==> src/rtl/exception_ctrl_pkg.sv <==
// Shared definitions for the trap sequencer: cause codes, FSM states and default parameters.
package exception_ctrl_pkg;

   localparam int unsigned XLEN_DEF         = 32;
   localparam int unsigned FLUSH_CYCLES_DEF = 3;
   localparam logic [31:0] EXC_VECTOR_DEF   = 32'h0000_2000;
   localparam int unsigned CNT_W            = 4;

   // Cause value doubles as the rm write strobe, so NONE must stay zero
   typedef enum logic [2:0] {
      CAUSE_NONE    = 3'd0,
      CAUSE_ITLB    = 3'd1,
      CAUSE_ILLEGAL = 3'd2,
      CAUSE_DTLB    = 3'd3,
      CAUSE_IRQ     = 3'd4
   } cause_e;

   typedef enum logic [1:0] {
      ST_IDLE,
      ST_CAPTURE,
      ST_FLUSH,
      ST_REDIRECT
   } state_e;

endpackage

==> src/rtl/exception_ctrl_prio_enc.sv <==
// Combinational priority select of the winning trap source and its rm0/rm1 payload.
module exc_prio_enc
   import exception_ctrl_pkg::*;
#(
   parameter int unsigned XLEN = XLEN_DEF
) (
   input  logic            m_exc,
   input  logic            d_exc,
   input  logic            f_exc,
   input  logic            irq_take,
   input  logic [XLEN-1:0] f_pc,
   input  logic [XLEN-1:0] d_pc,
   input  logic [XLEN-1:0] m_pc,
   input  logic [XLEN-1:0] m_addr,
   output cause_e          cause_c,
   output logic [XLEN-1:0] rm0_c,
   output logic [XLEN-1:0] rm1_c
);

   // Oldest pipeline stage wins; an IRQ returns to the not-yet-executed decode PC
   always_comb begin
      cause_c = CAUSE_NONE;
      rm0_c   = '0;
      rm1_c   = '0;
      if (m_exc) begin
         cause_c = CAUSE_DTLB;
         rm0_c   = m_pc;
         rm1_c   = m_addr;
      end else if (d_exc) begin
         cause_c = CAUSE_ILLEGAL;
         rm0_c   = d_pc;
      end else if (f_exc) begin
         cause_c = CAUSE_ITLB;
         rm0_c   = f_pc;
         rm1_c   = f_pc;
      end else if (irq_take) begin
         cause_c = CAUSE_IRQ;
         rm0_c   = d_pc;
      end
   end

endmodule

==> src/rtl/exception_ctrl.sv <==
// Trap sequencer: captures the winning exception into rm0..rm2, flushes the pipe,
// then redirects fetch to the trap vector or, for iret, to the saved return PC.
module exception_ctrl
   import exception_ctrl_pkg::*;
#(
   parameter int unsigned     XLEN         = XLEN_DEF,
   parameter int unsigned     FLUSH_CYCLES = FLUSH_CYCLES_DEF,
   parameter logic [XLEN-1:0] EXC_VECTOR   = XLEN'(EXC_VECTOR_DEF)
) (
   input  logic            clk,
   input  logic            reset,
   input  logic            f_exc,
   input  logic [XLEN-1:0] f_pc,
   input  logic            d_exc,
   input  logic [XLEN-1:0] d_pc,
   input  logic            m_exc,
   input  logic [XLEN-1:0] m_pc,
   input  logic [XLEN-1:0] m_addr,
   input  logic            irq,
   input  logic            psw_super,
   input  logic            iret_valid,
   input  logic [XLEN-1:0] in_rm0,
   output logic [XLEN-1:0] out_rm0,
   output logic [XLEN-1:0] out_rm1,
   output logic [XLEN-1:0] out_rm2,
   output logic            flush,
   output logic            redir_valid,
   output logic [XLEN-1:0] redir_pc,
   input  logic            redir_ready,
   output logic            psw_set_super,
   output logic            psw_set_user,
   output logic            busy
);

   state_e           state, state_d;
   logic [CNT_W-1:0] cnt, cnt_d;
   logic             ret, ret_d;
   logic             irq_pend, irq_pend_d;
   logic             irq_take;
   cause_e           sel_cause;
   logic [XLEN-1:0]  sel_rm0, sel_rm1;
   logic [XLEN-1:0]  rm0_d, rm1_d, rm2_d, redir_pc_d;
   logic             flush_d, redir_valid_d, set_super_d;

   assign irq_take = irq_pend & ~psw_super;

   exc_prio_enc #(.XLEN(XLEN)) u_prio (
      .m_exc    (m_exc),
      .d_exc    (d_exc),
      .f_exc    (f_exc),
      .irq_take (irq_take),
      .f_pc     (f_pc),
      .d_pc     (d_pc),
      .m_pc     (m_pc),
      .m_addr   (m_addr),
      .cause_c  (sel_cause),
      .rm0_c    (sel_rm0),
      .rm1_c    (sel_rm1)
   );

   assign busy         = (state != ST_IDLE);
   assign psw_set_user = (state == ST_REDIRECT) & ret & redir_ready;

   // Next state and next registered outputs
   always_comb begin
      state_d       = state;
      cnt_d         = cnt;
      ret_d         = ret;
      irq_pend_d    = irq_pend | irq;
      rm0_d         = '0;
      rm1_d         = '0;
      rm2_d         = '0;
      set_super_d   = 1'b0;
      redir_valid_d = redir_valid;
      redir_pc_d    = redir_pc;
      case (state)
         ST_IDLE: begin
            if (sel_cause != CAUSE_NONE) begin
               state_d     = ST_CAPTURE;
               ret_d       = 1'b0;
               rm0_d       = sel_rm0;
               rm1_d       = sel_rm1;
               rm2_d       = XLEN'(sel_cause);
               set_super_d = 1'b1;
               // A fresh irq level in the taking cycle re-arms the pending flag
               if (sel_cause == CAUSE_IRQ) irq_pend_d = irq;
            end else if (iret_valid) begin
               state_d = ST_FLUSH;
               ret_d   = 1'b1;
               cnt_d   = CNT_W'(FLUSH_CYCLES);
            end
         end
         ST_CAPTURE: begin
            state_d = ST_FLUSH;
            cnt_d   = CNT_W'(FLUSH_CYCLES);
         end
         ST_FLUSH: begin
            if (cnt == CNT_W'(1)) begin
               state_d       = ST_REDIRECT;
               redir_valid_d = 1'b1;
               redir_pc_d    = ret ? in_rm0 : EXC_VECTOR;
            end else begin
               cnt_d = cnt - CNT_W'(1);
            end
         end
         ST_REDIRECT: begin
            if (redir_ready) begin
               state_d       = ST_IDLE;
               ret_d         = 1'b0;
               redir_valid_d = 1'b0;
               redir_pc_d    = '0;
            end
         end
         default: state_d = ST_IDLE;
      endcase
      flush_d = (state_d == ST_FLUSH);
   end

   always_ff @(posedge clk or negedge reset) begin
      if (!reset) begin
         state         <= ST_IDLE;
         cnt           <= '0;
         ret           <= 1'b0;
         irq_pend      <= 1'b0;
         out_rm0       <= '0;
         out_rm1       <= '0;
         out_rm2       <= '0;
         psw_set_super <= 1'b0;
         flush         <= 1'b0;
         redir_valid   <= 1'b0;
         redir_pc      <= '0;
      end else begin
         state         <= state_d;
         cnt           <= cnt_d;
         ret           <= ret_d;
         irq_pend      <= irq_pend_d;
         out_rm0       <= rm0_d;
         out_rm1       <= rm1_d;
         out_rm2       <= rm2_d;
         psw_set_super <= set_super_d;
         flush         <= flush_d;
         redir_valid   <= redir_valid_d;
         redir_pc      <= redir_pc_d;
      end
   end

endmodule
==> config.mk <==
export PLATFORM = ihp-sg13g2
export DESIGN_NAME = exception_ctrl
export DESIGN_NICKNAME = d
export VERILOG_FILES = /design/src/rtl/exception_ctrl_pkg.sv /design/src/rtl/exception_ctrl_prio_enc.sv /design/src/rtl/exception_ctrl.sv
export SDC_FILE = /design/constraint.sdc
export NUM_CORES = 1
export LEC_CHECK = 0
export ABC_CLOCK_PERIOD_IN_PS = 1100
export BUFFER_PORTS_ARGS = -buffer_cell sg13g2_buf_2
export CAP_MARGIN = 10
export CORE_ASPECT_RATIO = 0.75
export CORE_UTILIZATION = 46
export DETAILED_ROUTE_END_ITERATION = 10
export GPL_TIMING_DRIVEN = 0
export MAX_ROUTING_LAYER = Metal4
export PLACE_DENSITY = 0.81
export SYNTH_ARGS = -nofsm -noshare
export SYNTH_HDL_FRONTEND = slang
export SYNTH_SLANG_ARGS = --single-unit
export TNS_END_PERCENT = 100
==> constraint.sdc <==
create_clock -name clk -period 1.1 [get_ports clk]
set_input_delay 0.22 -clock clk [delete_from_list [all_inputs] [get_ports clk]]
set_output_delay 0.22 -clock clk [all_outputs]
set_load 0.005 [all_outputs]
======== Word level (Yosys, flattened, before mapping) ========
Index checks and enable logic that the tools add are counted.
word-level totals
  register bits ........................... 139
  word-level logic and storage cells ...... 79
  output and inout bits ................... 133
  input bits .............................. 169
cells by class
  reductions and logical operators ........ 9
  muxes and demuxes ....................... 41
  $add $sub $neg .......................... 1
  bitwise logic cells ..................... 5
  equal/unequal tests ..................... 12
operators with widths
  operator                                                                count
  32-bit 2-to-1 mux                                                       14
  32-bit one-hot mux with 2 select lines                                  1
  3-bit 2-to-1 mux                                                        6
  4-bit 2-to-1 mux                                                        3
  4-bit one-hot mux with 3 select lines                                   1
  2-bit inequality test (second input constant)                           5
  1-bit 2-to-1 mux                                                        9
  2-bit 2-to-1 mux                                                        4
  2-bit one-hot mux with 4 select lines                                   1
  2-bit equality test (second input constant)                             3
  3-bit AND reduction                                                     2
  2-bit nonzero test                                                      3
  3-bit nonzero test                                                      2
  4-bit by 1-bit equality test with 1-bit output (second input constant)  1
  1-bit one-hot mux with 2 select lines                                   2
  4-bit AND reduction                                                     1
  4-bit by 1-bit subtractor with 4-bit output (second input constant)     1
  1-bit bitwise AND                                                       3
  3-bit equality test (second input constant)                             1
  3-bit inequality test (second input constant)                           1
  2-bit by 1-bit equality test with 1-bit output (second input constant)  1
  2-bit logical NOT                                                       1
  1-bit NOT                                                               1
  1-bit bitwise OR                                                        1

======== Longest topological paths before layout ========
Gate-level depths: netlist (run 1).
  word-level depth ........................ 10
  mapped depth ............................ 8

======== Cells and area by module ========
Synthesis (run 1) repeated with hierarchy kept, for this count alone.
unflattened totals
  cell total of the unflattened synthesis .. 593
  area total of the unflattened synthesis .. 10224.1 um2
by module, submodules not included
  module          area each (um2)  cells each  seq. area each (um2)  instances
  exception_ctrl  8215.5           373         5388.8                1
  exc_prio_enc    2008.5           220         0.0                   1

======== Worst setup path before layout (run 1) ========
Ideal clock, no wire load.
  kind .................................... register to register
  start ................................... register cnt[1]
  end ..................................... register redir_pc[24]
  slack ................................... 169 ps
  path buffers ............................ 3
  data required time ...................... 979 ps
  library setup time ...................... 121 ps
  cell stages (with the launch flop) ...... 8
  arrival ................................. 809 ps
  path through ............................ dfrbpq_1 -> nor3_2 -> nand4_1 -> buf_4 -> buf_16 -> buf_8 -> nand3_1 -> o21ai_1
between the ends
  longest elaborated chain between the ends .. 3
ends and longest elaborated chain
  item                                            RTL line               text
  from (decl)                                     exception_ctrl.sv:36   logic [CNT_W-1:0] cnt, cnt_d;
  from (signal assigned)                          exception_ctrl.sv:134  cnt <= cnt_d;
  4-bit by 1-bit equality test with 1-bit output  exception_ctrl.sv:98   if (cnt == CNT_W'(1)) begin
  2-bit inequality test (no source line)          -
  3-bit AND reduction (no source line)            -
  to (signal assigned)                            exception_ctrl.sv:143  redir_pc <= redir_pc_d;
  to (decl)                                       exception_ctrl.sv:28   output logic [XLEN-1:0] redir_pc,
Every way passes these cells.
A chain may end at the register's enable or synchronous reset.

======== Worst setup path in the final report (run 1) ========
  start ................................... register state[1]
  end ..................................... output psw_set_user
between the ends
  longest elaborated chain between the ends .. 3
ends and longest elaborated chain
  item                             RTL line               text
  from (decl)                      exception_ctrl.sv:35   state_e state, state_d;
  from (signal assigned)           exception_ctrl.sv:133  state <= state_d;
  2-bit equality test              exception_ctrl.sv:62   assign psw_set_user = (state == ST_REDIRECT) & ret & redir_ready;
  1-bit bitwise AND (2 in series)  exception_ctrl.sv:62
  to (decl)                        exception_ctrl.sv:31   output logic psw_set_user,
Every way passes these cells.

==> results.txt, run 1 <==
- Entering global routing, the biggest net connects 17 pins.
- Fraction of layout instances using a drive strength above 1: 43.68%
* Overflow left after global routing: 0
- Die Area: 31,030 um2
* Sum of net half-perimeters after detailed placement: 23,670 um
- Clock tree synthesis inserted a total of 17 buffers.
- Most used cells in the layout excluding fill and tap cells: buf_2 (281), dfrbpq_1 (106), buf_1 (97)
- Counting distinct cell types in the post-synthesis netlist gives 26.
- Antenna Violating Nets Remaining: 0
- After technology mapping, the gate count stands at 502.
* Leak Pwr: 452.8 nW
- Final net count: 1,071
- The run finished, with violations left.
- Type of element launching the critical path: flip-flop
- In this run the worst path has a maximum fanout of 6.
- Clock latency on the worst-skew pair, taken at its later pin, is 0.30 ns.
* Avg Vias per Cell: 6.098
- The final reports fail on max-fanout violations, negative setup slack.
- GRT Resource Usage Total: 16.93%
- Pin slew with the least headroom to its limit: 0.2817 ns
- Well tap count: 0
- From synthesis to final layout, the design area changed by 52.99%.
- Fmax: 829.6 MHz
- For this block, the initial DRC count from the detailed router was 507.
* Pins over their slew limit: 0
- Dividing the final minimum period by the clock period gives 109.6%.
- Routability-driven placement finished with a final weighted congestion of 0.7081.
* Number of sinks on the clock net: 110
- The worst hold path belongs to the class input pin to flip-flop.
- Post-Layout Inst Area: 13,970 um2
- Total I/O pin count: 302
- The initialized floorplan defines 31 standard-cell rows.
- Cell type with the highest aggregate area in the netlist: dfrbpq_1
* Internal power component: 0.01088 W
* TritonCTS clock tree: built
- After clock tree synthesis, the clock-pin slew on the worst setup and hold paths is 0.03 ns.
- Core Footprint: 19,010 um2
- After synthesis, the cell types taking the most area are dfrbpq_1 (59%), a22oi_1 (7.7%), nand2_1 (5.2%).
- The worst setup path is of the flip-flop to primary output kind.
- The cell area that synthesis handed to floorplanning was 9128 um2.
- Average footprint of a synthesized cell: 18.18 um2
* Number of I/O port buffers: 272
- The max-fanout violation count was 1.
- Type of element capturing the critical path: primary output
- Clock H-tree levels: 4
- Counting cells, the worst reg-to-reg path comes to 8.
- The pre-antenna-repair detailed-routing pass consisted of 4 iterations.
- Once routing completed, OpenROAD measured the worst setup slack at -0.1054 ns.
* Post-detailed-routing wire length: 30,340 um
- The first global-routing pass estimated 41,880 um of wire.
- Clock root buffer: buf_8
- Effective utilization at floorplan: 48.01%
- Worst Hold Path Cells: 2
* Vias post-DR: 5,500
- Net switching power: 0.003167 W
- The via count of the first global-routing pass came to 5,294.
- Post-detailed-placement cell area: 12,210 um2
- Data arrives at the worst endpoint at 0.99 ns.
- Before CTS, the worst setup slack after placement is -0.5706 ns.
* Endpoints failing setup: 27
- Relative contribution of sequential cells to total power: 48.7%
- Share of the synthesized area in the top cell type: 59.05%
- After detailed placement, the design holds a cell count of 859.
* Final total negative setup slack: -1.163 ns
- Subtracting the final worst setup slack from the clock period gives 1.205 ns.
- Number of buffers between clock root and the deepest sink: 2
- The worst pin sits at a relative slew slack of 88.76%.
- Synth warnings: 1
* DRC errors left: 0
- For this design the ratio of total power to cell area is 1006 nW/um2.
* Drt wl/cell: 33.64 um
* WP data required: 0.88 ns
* Switching Fraction: 22.54%
- After synthesis the netlist holds a flip-flop and latch count of 110.
- Antenna violations before repair: 0
- Relative contribution of combinational cells to total power: 27.8%
- Most common cell after layout, fill and taps aside: buf_2
- Measured along the x axis, the die boundary spans 197.7 um.
* Portion of total power attributed to the clock network: 23.5%
* Die extent in y: 157.0 um
- Number of violations of the max-capacitance limit: 0
- Setup repair after global routing could not meet its margin everywhere.
- Sequential cells were found to cover 59.05% of the synthesized design area.
* Clock tree skew after final layout: 0.01469 ns
- VDD IR max: 25,820 uV
- # diodes: 0
- The count of cells in the finished layout, fillers not included, comes to 902.
* Final count of hold timing violations: 0
## cell usage after synthesis
library cell	number
nand4_1	2
a221oi_1	2
nor3_2	2
buf_1	43
and2_1	2
buf_16	4
inv_1	6
a21oi_1	35
a21o_1	2
or2_1	2
inv_2	1
nor3_1	2
nor2b_1	2
nor2_1	44
tielo	1
and3_1	1
buf_2	10
nand3_1	42
nand2b_1	4
dfrbpq_1	110
nand2_1	66
buf_4	4
nor2_2	1
buf_8	11
a22oi_1	65
o21ai_1	38
## registers in the layout, summed over array words and instances, names as in the netlist
name,count
out_rm2,3
cnt,4
redir_pc,32
out_rm0,32
redir_valid,1
irq_pend,1
ret,1
flush,1
out_rm1,32
state,2
psw_set_super,1
## worst max-delay path, cell delays in order, from the launching register on
cell and delay (ns):
dfrbpq_2 0.20, buf_8 0.09, nand3_1 0.08, buf_2 0.11
buf_8 0.08, nor2_2 0.04, buf_2 0.08
## timing repair
action	in CTS	in global routing
hold endpoints to repair	0	0
pin swaps	8	17
gates cloned	0	0
gates resized for setup	67	75
hold buffers	0	0
setup buffers	27	11
setup endpoints to repair	97	83
## metrics by stage
stage,hold WS (ns),utilization (%),total power [W]
4_1_cts,0.07617,71.03,0.01340
6_report,0.09103,73.46,0.01405
2_1_floorplan,0.2738,-,0.008115
3_3_place_gp,0.2749,62.06,0.009288
5_1_grt,0.05302,73.46,0.01452
3_5_place_dp,0.2784,64.24,0.009561
## final cells by class
cell class                      count  area (um2)
Inverter                            7       45.36
Timing Repair Buffer              356        3500
Sequential cell                   110        5396
Multi-Input combinational cell    312        2965
Clock inverter                      2       10.89
Clock buffer                       17       749.3
Tie cell                           29       210.5
Buffer                             69        1089
Fill cell                         792        5046
## power by group through the flow
| stage | Sequential, W | Clock [W] | Combinational, W |
|---|---|---|---|
| 2_1_floorplan | 0.00685 | 0 | 0.00126 |
| 3_3_place_gp | 0.00684 | 0 | 0.00245 |
| 3_5_place_dp | 0.00686 | 0 | 0.00270 |
| 4_1_cts | 0.00683 | 0.00331 | 0.00326 |
| 5_1_grt | 0.00689 | 0.00348 | 0.00416 |
| 6_report | 0.00685 | 0.00330 | 0.00391 |
## worst paths after layout
kind	from	endpoint	slack [ns]
worst max-delay path	state[1]	psw_set_user	-0.11
worst min-delay path	irq	irq_pend	0.09
worst max register to register	state[1]	redir_pc[15]	-0.06
worst min register to register	redir_pc[21]	redir_pc[21]	0.29
max in group asynchronous	reset	out_rm0[4]	0.19
min in group asynchronous	reset	redir_pc[28]	0.45
## metal layers
metal | part of all wire [%] | GRT usage [%] | up-vias | routed length, um
Metal1 | - | - | 2586 | -
Metal2 | 54 | 32.76 | 2640 | 16460
Metal4 | 6.3 | 0.2202 | 0 | 1919
Metal5 | 0 | - | - | 0
Metal3 | 39 | 17.58 | 274 | 11960
## kinds of logic (layout without fill, tap and decap cells)
group	after synthesis	after routing	synth area share, %
simple gates	170	170	14.97
compound gates	142	142	15.58
flops	110	110	59.05
buf+inv	79	451	10.32
other cells	1	29	0.07953
No activity file was read; power rests on OpenSTA's default activity.
==> inputs of run 2 (changes only) <==
--- a/config.mk
+++ b/config.mk
@@ -9,6 +9,7 @@
 export BUFFER_PORTS_ARGS = -buffer_cell sg13g2_buf_2
 export CAP_MARGIN = 10
 export CORE_ASPECT_RATIO = 0.75
+export CORE_MARGIN = 24
 export CORE_UTILIZATION = 46
 export DETAILED_ROUTE_END_ITERATION = 10
 export GPL_TIMING_DRIVEN = 0
==> run 2 against run 1 <==
  * The run still ends with max-fanout violations, negative setup slack unresolved
  * Clock skew shrank 0.0077 ns
  * Sequential power hardly changed
  * Hold slack improved by 0.0049 ns
  * Via count shrank 1.4%
  * Largest power group unchanged
  * Highest routed layer unchanged
  * Routed wire length rose by 3.7%
  * Combinational power fell by 15%
  * Critical endpoint unchanged
  * Non-clock buffer count shrank 6
  * Count of clock-buffer cells in the layout unchanged
  * Sequential share of layout area is 1.4 points higher
==> results.txt, run 2 (same netlist as run 1, synthesis figures left out) <==
* Relative contribution of sequential cells to total power: 50.8% (+2.1 points)
- Gr busiest metal: Metal2
- Endpoint arrival time on the critical path: 0.93 ns (-0.06 ns)
- TritonCTS built the clock tree.
* Most common cell after layout, fill and taps aside: buf_2
- The number of cells on the worst reg-to-reg path came to 9 (+1).
- Setup repair after global routing could not meet its margin everywhere.
- The utilization after layout is 70.95% (-2.5 points).
- The I/O pin count is 302 (unchanged).
- The post-detailed-placement half-perimeter wirelength was 25,970 um (+9.7%).
- The maximum net fanout on the critical path is 5 (-1).
- Setup slack, reg-to-reg: -0.05 ns (about the same)
- The global placer's final weighted congestion was 0.7889 (+11%).
* Largest registers ranked by flip-flop count: out_rm0 x32, out_rm1 x32, redir_pc x32
- The initial antenna violation count is 0 (unchanged).
- The detail-routed via count per cell is 6.054 (-0.72%).
- Floorplan die width: 210.7 um (+6.6%)
- Most used cells in the layout excluding fill and tap cells: buf_2 (284), dfrbpq_1 (107), buf_1 (93)
* Number of sinks on the clock net: 110 (unchanged)
- Type of element launching the critical path: flip-flop
- The number of max-cap violations is 0 (unchanged).
* DRC errors left: 0 (unchanged)
- The number of buffers between clock root and the deepest sink is 2 (unchanged).
- The portion of the clock cycle consumed by the worst path in the final layout was 104.9% (-4.6 points).
- The final worst-path setup slack came to -0.05439 ns (+0.05100 ns).
- The total buffers and inverters traversed by the critical path was 4 (unchanged).
- The cell family contributing the most delay on the critical path is buffers and inverters.
- Endpoint of the lowest-slack register-to-register path: redir_pc[24]
* VDD IR max: 25,090 uV (-2.8%)
* Time the final worst path needs with I/O delays and setup: 1.154 ns (-0.05100 ns)
- Endpoints failing setup: 26 (-3.7%)
* Portion of total power attributed to the clock network: 24.5% (+1.0 points)
- The Metal2 track demand over resource is 29.87% (-2.9 points).
- Final count of hold timing violations: 0 (unchanged)
- Effective utilization at floorplan: 48.01% (unchanged)
- In this run the critical register-to-register path is launched from cnt[1].
- Vias post-DR: 5,424 (-1.4%)
- Worst setup path startpoint: state[1]
* Critical path's slowest cell: dfrbpq_2
- Count of placed standard cells in the final layout, fillers left out: 896 (-0.67%)
- Critical path depth in cells: 6 (unchanged)
- Detailed router's first-iteration violation count: 439 (-13%)
- The H-tree depth reported by CTS came to 4 (unchanged).
- Maximum number of pins on one net before global-route repair: 17 (unchanged)
- Number of I/O port buffers: 272 (unchanged)
- Internal power component: 0.01046 W (-3.8%)
- The final setup skew came to 0.006952 ns (-0.007739 ns).
- The worst-margin pin slew came to 0.2788 ns (-0.002874 ns).
* Minimum setup slack after placement: -0.5780 ns (-0.007394 ns)
- Relative area change from synthesis to final layout: 47.76%
- The vertical die dimension was 170.0 um (+8.3%).
- DR pass1 iterations: 5 (+1)
- Clock latency reported for the late side of the worst-skew pair: 0.30 ns (about the same)
* Pins over their slew limit: 0 (unchanged)
- Worst path max stage delay: 0.19 ns (about the same)
* Detailed-routing wirelength on Metal2: 17,070 um (+3.7%)
- Fmax: 866.3 MHz (+4.4%)
- The placed instance count came to 859 (unchanged).
- Final net count: 1,065 (-0.56%)
- Fraction of layout instances using a drive strength above 1: 40.63% (-3.1 points)
- The total wirelength of the detailed-routed design is 31,460 um (+3.7%).
- The net switching power was 0.003008 W (-5.0%).
- Endpoint of the most critical setup path: psw_set_user
- Routed wire length on Metal3: 12,660 um (+5.9%)
- The worst setup path is of the flip-flop to primary output kind.
- Well tap count: 0 (unchanged)
* Clock buffer count from CTS: 17 (unchanged)
- Relative contribution of combinational cells to total power: 24.7% (-3.1 points)
- Drt wl/cell: 35.11 um (+4.4%)
- Global routing Metal3 resource utilization: 16.14% (-1.4 points)
- Final total negative setup slack: -0.7842 ns (+0.3790 ns)
* First-pass GRT wire length: 44,070 um (+5.2%)
- Antenna Violating Nets Remaining: 0 (unchanged)
- Status: finished with violations
- The floorplan die area came to 35,810 um2 (+15%).
* Worst path cell trace: buf_8, nand3_1, buf_2, buf_8, nor2_2, buf_2
* GRT Resource Usage Total: 15.56% (-1.4 points)
* Post-CTS Hold Buffers: 0 (unchanged)
* Via count of the first global-routing pass: 5,443 (+2.8%)
- Failing checks: max-fanout violations, negative setup slack
- The headroom to the max-slew limit was 88.88% (+0.11 points).
- The data required time at the worst endpoint is 0.88 ns (about the same).
- Type of element capturing the critical path: primary output
- Clock root buffer: buf_8
* Core Footprint: 19,010 um2 (unchanged)
- The sum of overflow across all layers after global routing came to 0 (unchanged).
- Number of max-fanout violations in the final report: 1 (unchanged)
- # diodes: 0 (unchanged)
* Core Rows: 31 (unchanged)
- The static leakage came to 464.5 nW (+2.6%).
- The clock edge transition at the registers on the reported setup and hold paths was 0.03 ns (about the same).
- The path class of the tightest hold or removal check is input pin to flip-flop.
- The power density relative to cell area is 998.9 nW/um2 (-0.72%).
* Switching Fraction: 22.32% (-0.22 points)
- The global-route Metal4 utilization came to 0.4966% (+0.28 points).
- The total length of routed Metal4 wires came to 1720 um (-10%).
## run 2: changes by cell type in the layout (fill, tap and decap cells not counted), sizes merged
cell  before  now
buf      442  436
## run 2: worst reg2reg max path, stage by stage, from the launching register on
cell	delay (ns)
dfrbpq_1	0.23
nor3_2	0.10
nand4_1	0.12
buf_4	0.12
buf_16	0.07
buf_8	0.09
buf_8	0.08
buf_2	0.10
nand3_1	0.06
o21ai_1	0.06
## run 2: per-stage QoR
step	instance area [um2]	hold slack [ns]	power, W
3_3_place_gp	11800	0.2751	0.009321
3_5_place_dp	12210	0.2785	0.009581
4_1_cts	13410	0.07142	0.01334
2_1_floorplan	9331	0.2738	0.008115
6_report	13490	0.09595	0.01347
5_1_grt	13490	0.06988	0.01395
## run 2: power groups by stage
stage,Combinational (W),Sequential (W),Clock (W)
3_3_place_gp,0.00247,0.00685,0
4_1_cts,0.00318,0.00683,0.00333
6_report,0.00333,0.00684,0.00330
3_5_place_dp,0.00272,0.00687,0
5_1_grt,0.00361,0.00689,0.00345
2_1_floorplan,0.00126,0.00685,0
## run 2: cell type report
class | instances | area [um2]
buffer | 69 | 939.9
clock buffer | 17 | 749.3
clock inverter | 2 | 10.89
fill | 845 | 5523
inverter | 7 | 45.36
multi-input combinational | 312 | 2845
sequential | 110 | 5394
tie | 29 | 210.5
timing repair buffer | 350 | 3293
## run 2: worst min path at each step
stage,startpoint,to,slack [ns],depth (start not counted)
2_1_floorplan,redir_pc[0],redir_pc[0],0.27,2
3_3_place_gp,redir_pc[19],redir_pc[19],0.28,2
3_5_place_dp,redir_pc[28],redir_pc[28],0.28,2
4_1_cts,in_rm0[20],redir_pc[20],0.07,3
5_1_grt,d_pc[17],out_rm0[17],0.07,3
6_report,irq,irq_pend,0.1,2
## run 2: timing repair
| item | in CTS | in global routing |
|---|---|---|
| endpoints found under the setup margin | 96 | 74 |
| pin swaps | 5 | 7 |
| resized for setup | 59 | 34 |
| setup buffers | 21 | 7 |
## run 2: routing by layer
metal / vias to the layer above / share of wire, %
Metal5: - / 0
Metal4: 0 / 5.5
Metal3: 221 / 40
Metal2: 2627 / 54
Metal1: 2576 / -
==> inputs of run 3 (changes only) <==
--- a/config.mk
+++ b/config.mk
@@ -5,16 +5,18 @@
 export SDC_FILE = /design/constraint.sdc
 export NUM_CORES = 1
 export LEC_CHECK = 0
+export ABC_AREA = 1
 export ABC_CLOCK_PERIOD_IN_PS = 1100
 export BUFFER_PORTS_ARGS = -buffer_cell sg13g2_buf_2
 export CAP_MARGIN = 10
 export CORE_ASPECT_RATIO = 0.75
 export CORE_MARGIN = 24
-export CORE_UTILIZATION = 46
+export CORE_UTILIZATION = 47
 export DETAILED_ROUTE_END_ITERATION = 10
 export GPL_TIMING_DRIVEN = 0
 export MAX_ROUTING_LAYER = Metal4
-export PLACE_DENSITY = 0.81
+export PLACE_DENSITY = 0.83
+export SETUP_SLACK_MARGIN = 0.3
 export SYNTH_ARGS = -nofsm -noshare
 export SYNTH_HDL_FRONTEND = slang
 export SYNTH_SLANG_ARGS = --single-unit
==> run 3 against run 2 <==
  * The run still ends with max-fanout violations, negative setup slack unresolved
  * Final area up 21%
  * Register-to-register slack worse by 0.13 ns
  * Final cell count grew 15%
  * Synthesized cell count rose by 6.2%
  * Clock power rose by 7.9%
  * Power grew 30%
  * Die area fell by 0.51%
  * Highest routed layer unchanged
==> results.txt, run 3 <==
- The run finished, with violations left.
- The final reports fail on max-fanout violations, negative setup slack.
- Netlist area before placement: 9263 um2 (+1.5%)
- TritonCTS clock tree: built
- Die extent in y: 169.6 um (-0.25%)
* Fraction of layout instances using a drive strength above 1: 50.97% (+10 points)
- Endpoints failing setup: 40 (+54%)
- The final setup skew came to 0.01077 ns (+0.003818 ns).
- The total length of routed Metal4 wires was 3885 um (+130%).
- Design Power: 0.01754 W (+30%)
- Source of the worst hold timing path: d_pc[31]
* VDD IR max: 22,900 uV (-8.7%)
- The routed length on Metal2 is 19,620 um (+15%).
- The number of design rule violations left after detail routing is 0 (unchanged).
* Time the final worst path needs with I/O delays and setup: 1.281 ns (+0.1265 ns)
* Share of the clock period used by the worst path: 116.4% (+12 points)
- Number of buffers between clock root and the deepest sink: 2 (unchanged)
- Pins over their slew limit: 0 (unchanged)
- The initial antenna violation count is 0 (unchanged).
- Among all cell types in the netlist, the one instantiated most often is nand2_1.
* Power density cells: 1074 nW/um2 (+7.5%)
- Top cells by count, synth: nand2_1 (145), dfrbpq_1 (110), a21oi_1 (68)
* Most common cell after layout, fill and taps aside: buf_2
* Post-layout utilization of the core: 86.12% (+15 points)
* Primary flip-flop cell chosen by synthesis mapping: dfrbpq_1
* Number of violations of the max-capacitance limit: 0 (unchanged)
- The static leakage is 364.7 nW (-21%).
- In this run the critical register-to-register path is launched from cnt[3].
- The number of sinks on the clock net was 110 (unchanged).
* Share of the synthesized area in the top cell type: 58.19% (-0.86 points)
- The final routed wire length divided by cell count is 37.69 um (+7.4%).
- The CTS buffer count is 17 (unchanged).
* Maximum number of pins on one net before global-route repair: 17 (unchanged)
- The largest registers in the layout are out_rm0 x32, out_rm1 x32, redir_pc x32.
* Final count of hold timing violations: 0 (unchanged)
- Number of max-fanout violations in the final report: 1 (unchanged)
- Fill cell total of the finished layout: 576 (-32%)
- Routability cong.: 0.8053 (+2.1%)
- Detailed router's first-iteration violation count: 711 (+62%)
* RSZ-0062 raised after global routing: yes
- Most used cells in the layout excluding fill and tap cells: buf_2 (280), buf_1 (151), nand2_1 (104)
* Average footprint of a synthesized cell: 17.38 um2 (-4.4%)
- Uppermost layer routed: Metal4
- The maximum net fanout on the critical path came to 2 (-3).
- The sum of overflow across all layers after global routing is 0 (unchanged).
* Fmax: 780.7 MHz (-9.9%)
- The net total in the final layout was 1,182 (+11%).
- The area growth from synthesis to layout is 76.24%.
- The starting density of the core was 48.87% (+0.85 points).
- The critical path is of the flip-flop to flip-flop type.
- The insertion delay to the later sink of the worst-skew pair was 0.30 ns (about the same).
* DR pass1 iterations: 5 (unchanged)
- The tree is rooted in a buf_8.
- The number of standard cells after synthesis was 533 (+6.2%).
- GRT Resource Usage Total: 16.95% (+1.4 points)
- Well tap count: 0 (unchanged)
- Clock-pin slew of the registers on the worst-case setup and hold paths: 0.03 ns (about the same)
- The data required time at the worst endpoint was 1.29 ns (+0.41 ns).
* FF+latch count, synth: 110 (unchanged)
- The number of vias after detailed routing was 6,357 (+17%).
- The largest total area in the synthesized netlist belongs to dfrbpq_1.
* Number of I/O port buffers: 271 (-0.37%)
- The signal arrival time at the worst endpoint is 1.47 ns (+0.54 ns).
- After synthesis, the cell types taking the most area are dfrbpq_1 (58%), nand2_1 (11%), a21oi_1 (6.7%).
- Type of the most critical hold path: input pin to flip-flop
* Max-Slew Margin vs Limit: 89.10% (+0.22 points)
- The detail-routed via count per cell is 6.196 (+2.4%).
- The floorplan row count was 31 (unchanged).
- Synth warnings: 1 (unchanged)
- The floorplan die area was 35,630 um2 (-0.51%).
- Via count of the first global-routing pass: 5,878 (+8.0%)
- Type of element launching the critical path: flip-flop
- Pin slew with the least headroom to its limit: 0.2733 ns (-0.005543 ns)
- Core Footprint: 18,960 um2 (-0.30%)
- First-pass GRT wire length: 47,950 um (+8.8%)
* Routed wire length on Metal3: 15,170 um (+20%)
- The number of distinct library cell variants in the gate-level netlist after synthesis is 24 (-7.7%).
* Antenna Violating Nets Remaining: 0 (unchanged)
- The antenna diode instance count is 0 (unchanged).
- The post-detailed-placement half-perimeter wirelength was 25,090 um (-3.4%).
- Floorplan die width: 210.1 um (-0.27%)
- Worst setup path startpoint: cnt[3]
- Post-detailed-routing wire length: 38,670 um (+23%)
- The sequential share of the synthesized area was 58.19% (-0.86 points).
- The final worst-path setup slack was -0.1809 ns (-0.1265 ns).
- Type of element capturing the critical path: flip-flop
- Total I/O pin count: 302 (unchanged)
- Clock H-tree levels: 4 (unchanged)
-- run 3: changes by cell type after synthesis, moves of 4 or more --
cell and change:
a22oi_1 -34, nand2_1 +79, inv_1 +4, a21oi_1 +33, buf_1 +4, nor2_1 -39
nand2_2 +5, buf_2 -6, buf_4 -4, nand3_1 -7
-- run 3: area by class of cell --
cell class              instances  area (um2)  area share [%]
flip-flops and latches        110        5431           33.27
repair buffers                433        5071           31.07
multi-input cells             343        3435           21.04
plain buffers                  66        1207           7.391
clock buffers                  30       843.7           5.168
tie cells                      29       210.5           1.289
inverters                      13       116.1          0.7113
clock inverters                 2       10.89         0.06669
-- run 3: path summary, 6_finish.rpt --
kind                            slack [ns]  cells past startpoint     endpoint
worst min-delay path                   0.1                      3  out_rm0[31]
worst min register to register        0.30                      2  redir_pc[5]
max in group asynchronous             0.32                      7  out_rm1[13]
worst max-delay path                 -0.18                     12  redir_valid
worst max register to register       -0.18                     12  redir_valid
min in group asynchronous             0.28                      3  redir_pc[9]
-- run 3: power breakdown --
part           internal, W  switching [W]  total, W
clock network      0.00232        0.00124   0.00356
registers          0.00695       0.000389   0.00734
logic              0.00380        0.00283   0.00664
total               0.0131        0.00446    0.0175
-- run 3: per-stage QoR --
step | instances | cell area [um2] | setup slack, ns | hold slack [ns] | setup TNS (ns)
2_1_floorplan | 561 | 9620 | 0.2459 | 0.2735 | 0
3_3_place_gp | 832 | 12080 | -0.6951 | 0.2756 | -71.51
3_5_place_dp | 889 | 12490 | -0.5431 | 0.2800 | -49.06
4_1_cts | 992 | 15260 | 0.005406 | 0.07336 | 0
5_1_grt | 1026 | 16320 | -0.2692 | 0.06031 | -6.612
6_report | 1026 | 16320 | -0.1809 | 0.09732 | -2.914
-- run 3: layer usage --
metal | global-route usage (%) | vias to the layer above
Metal5 | - | -
Metal4 | 1.793 | 0
Metal3 | 17.84 | 473
Metal2 | 30.96 | 3070
Metal1 | - | 2814
-- run 3: kinds of logic after synthesis --
logic type,synth area share [%]
other cells,0.07836
buf+inv,10.01
compound gates,14.33
simple gates,17.40
flops,58.19
-- run 3: worst max-delay path: stages (launching register included) --
cell and delay, ns:
dfrbpq_2 0.19, nor2_2 0.07, nand2_2 0.07, nor3_2 0.13, buf_1 0.10, buf_1 0.08
buf_1 0.07, buf_1 0.08, buf_2 0.09, buf_2 0.07, buf_2 0.08, buf_1 0.08
a21o_1 0.07
-- run 3: what timing repair did --
item                       4_1_cts  5_1_grt
setup endpoints to repair      173      210
setup buffers                   71       34
hold buffers                     0        0
resized for setup              188      109
hold endpoints to repair         0        0
pin swaps                       37       16
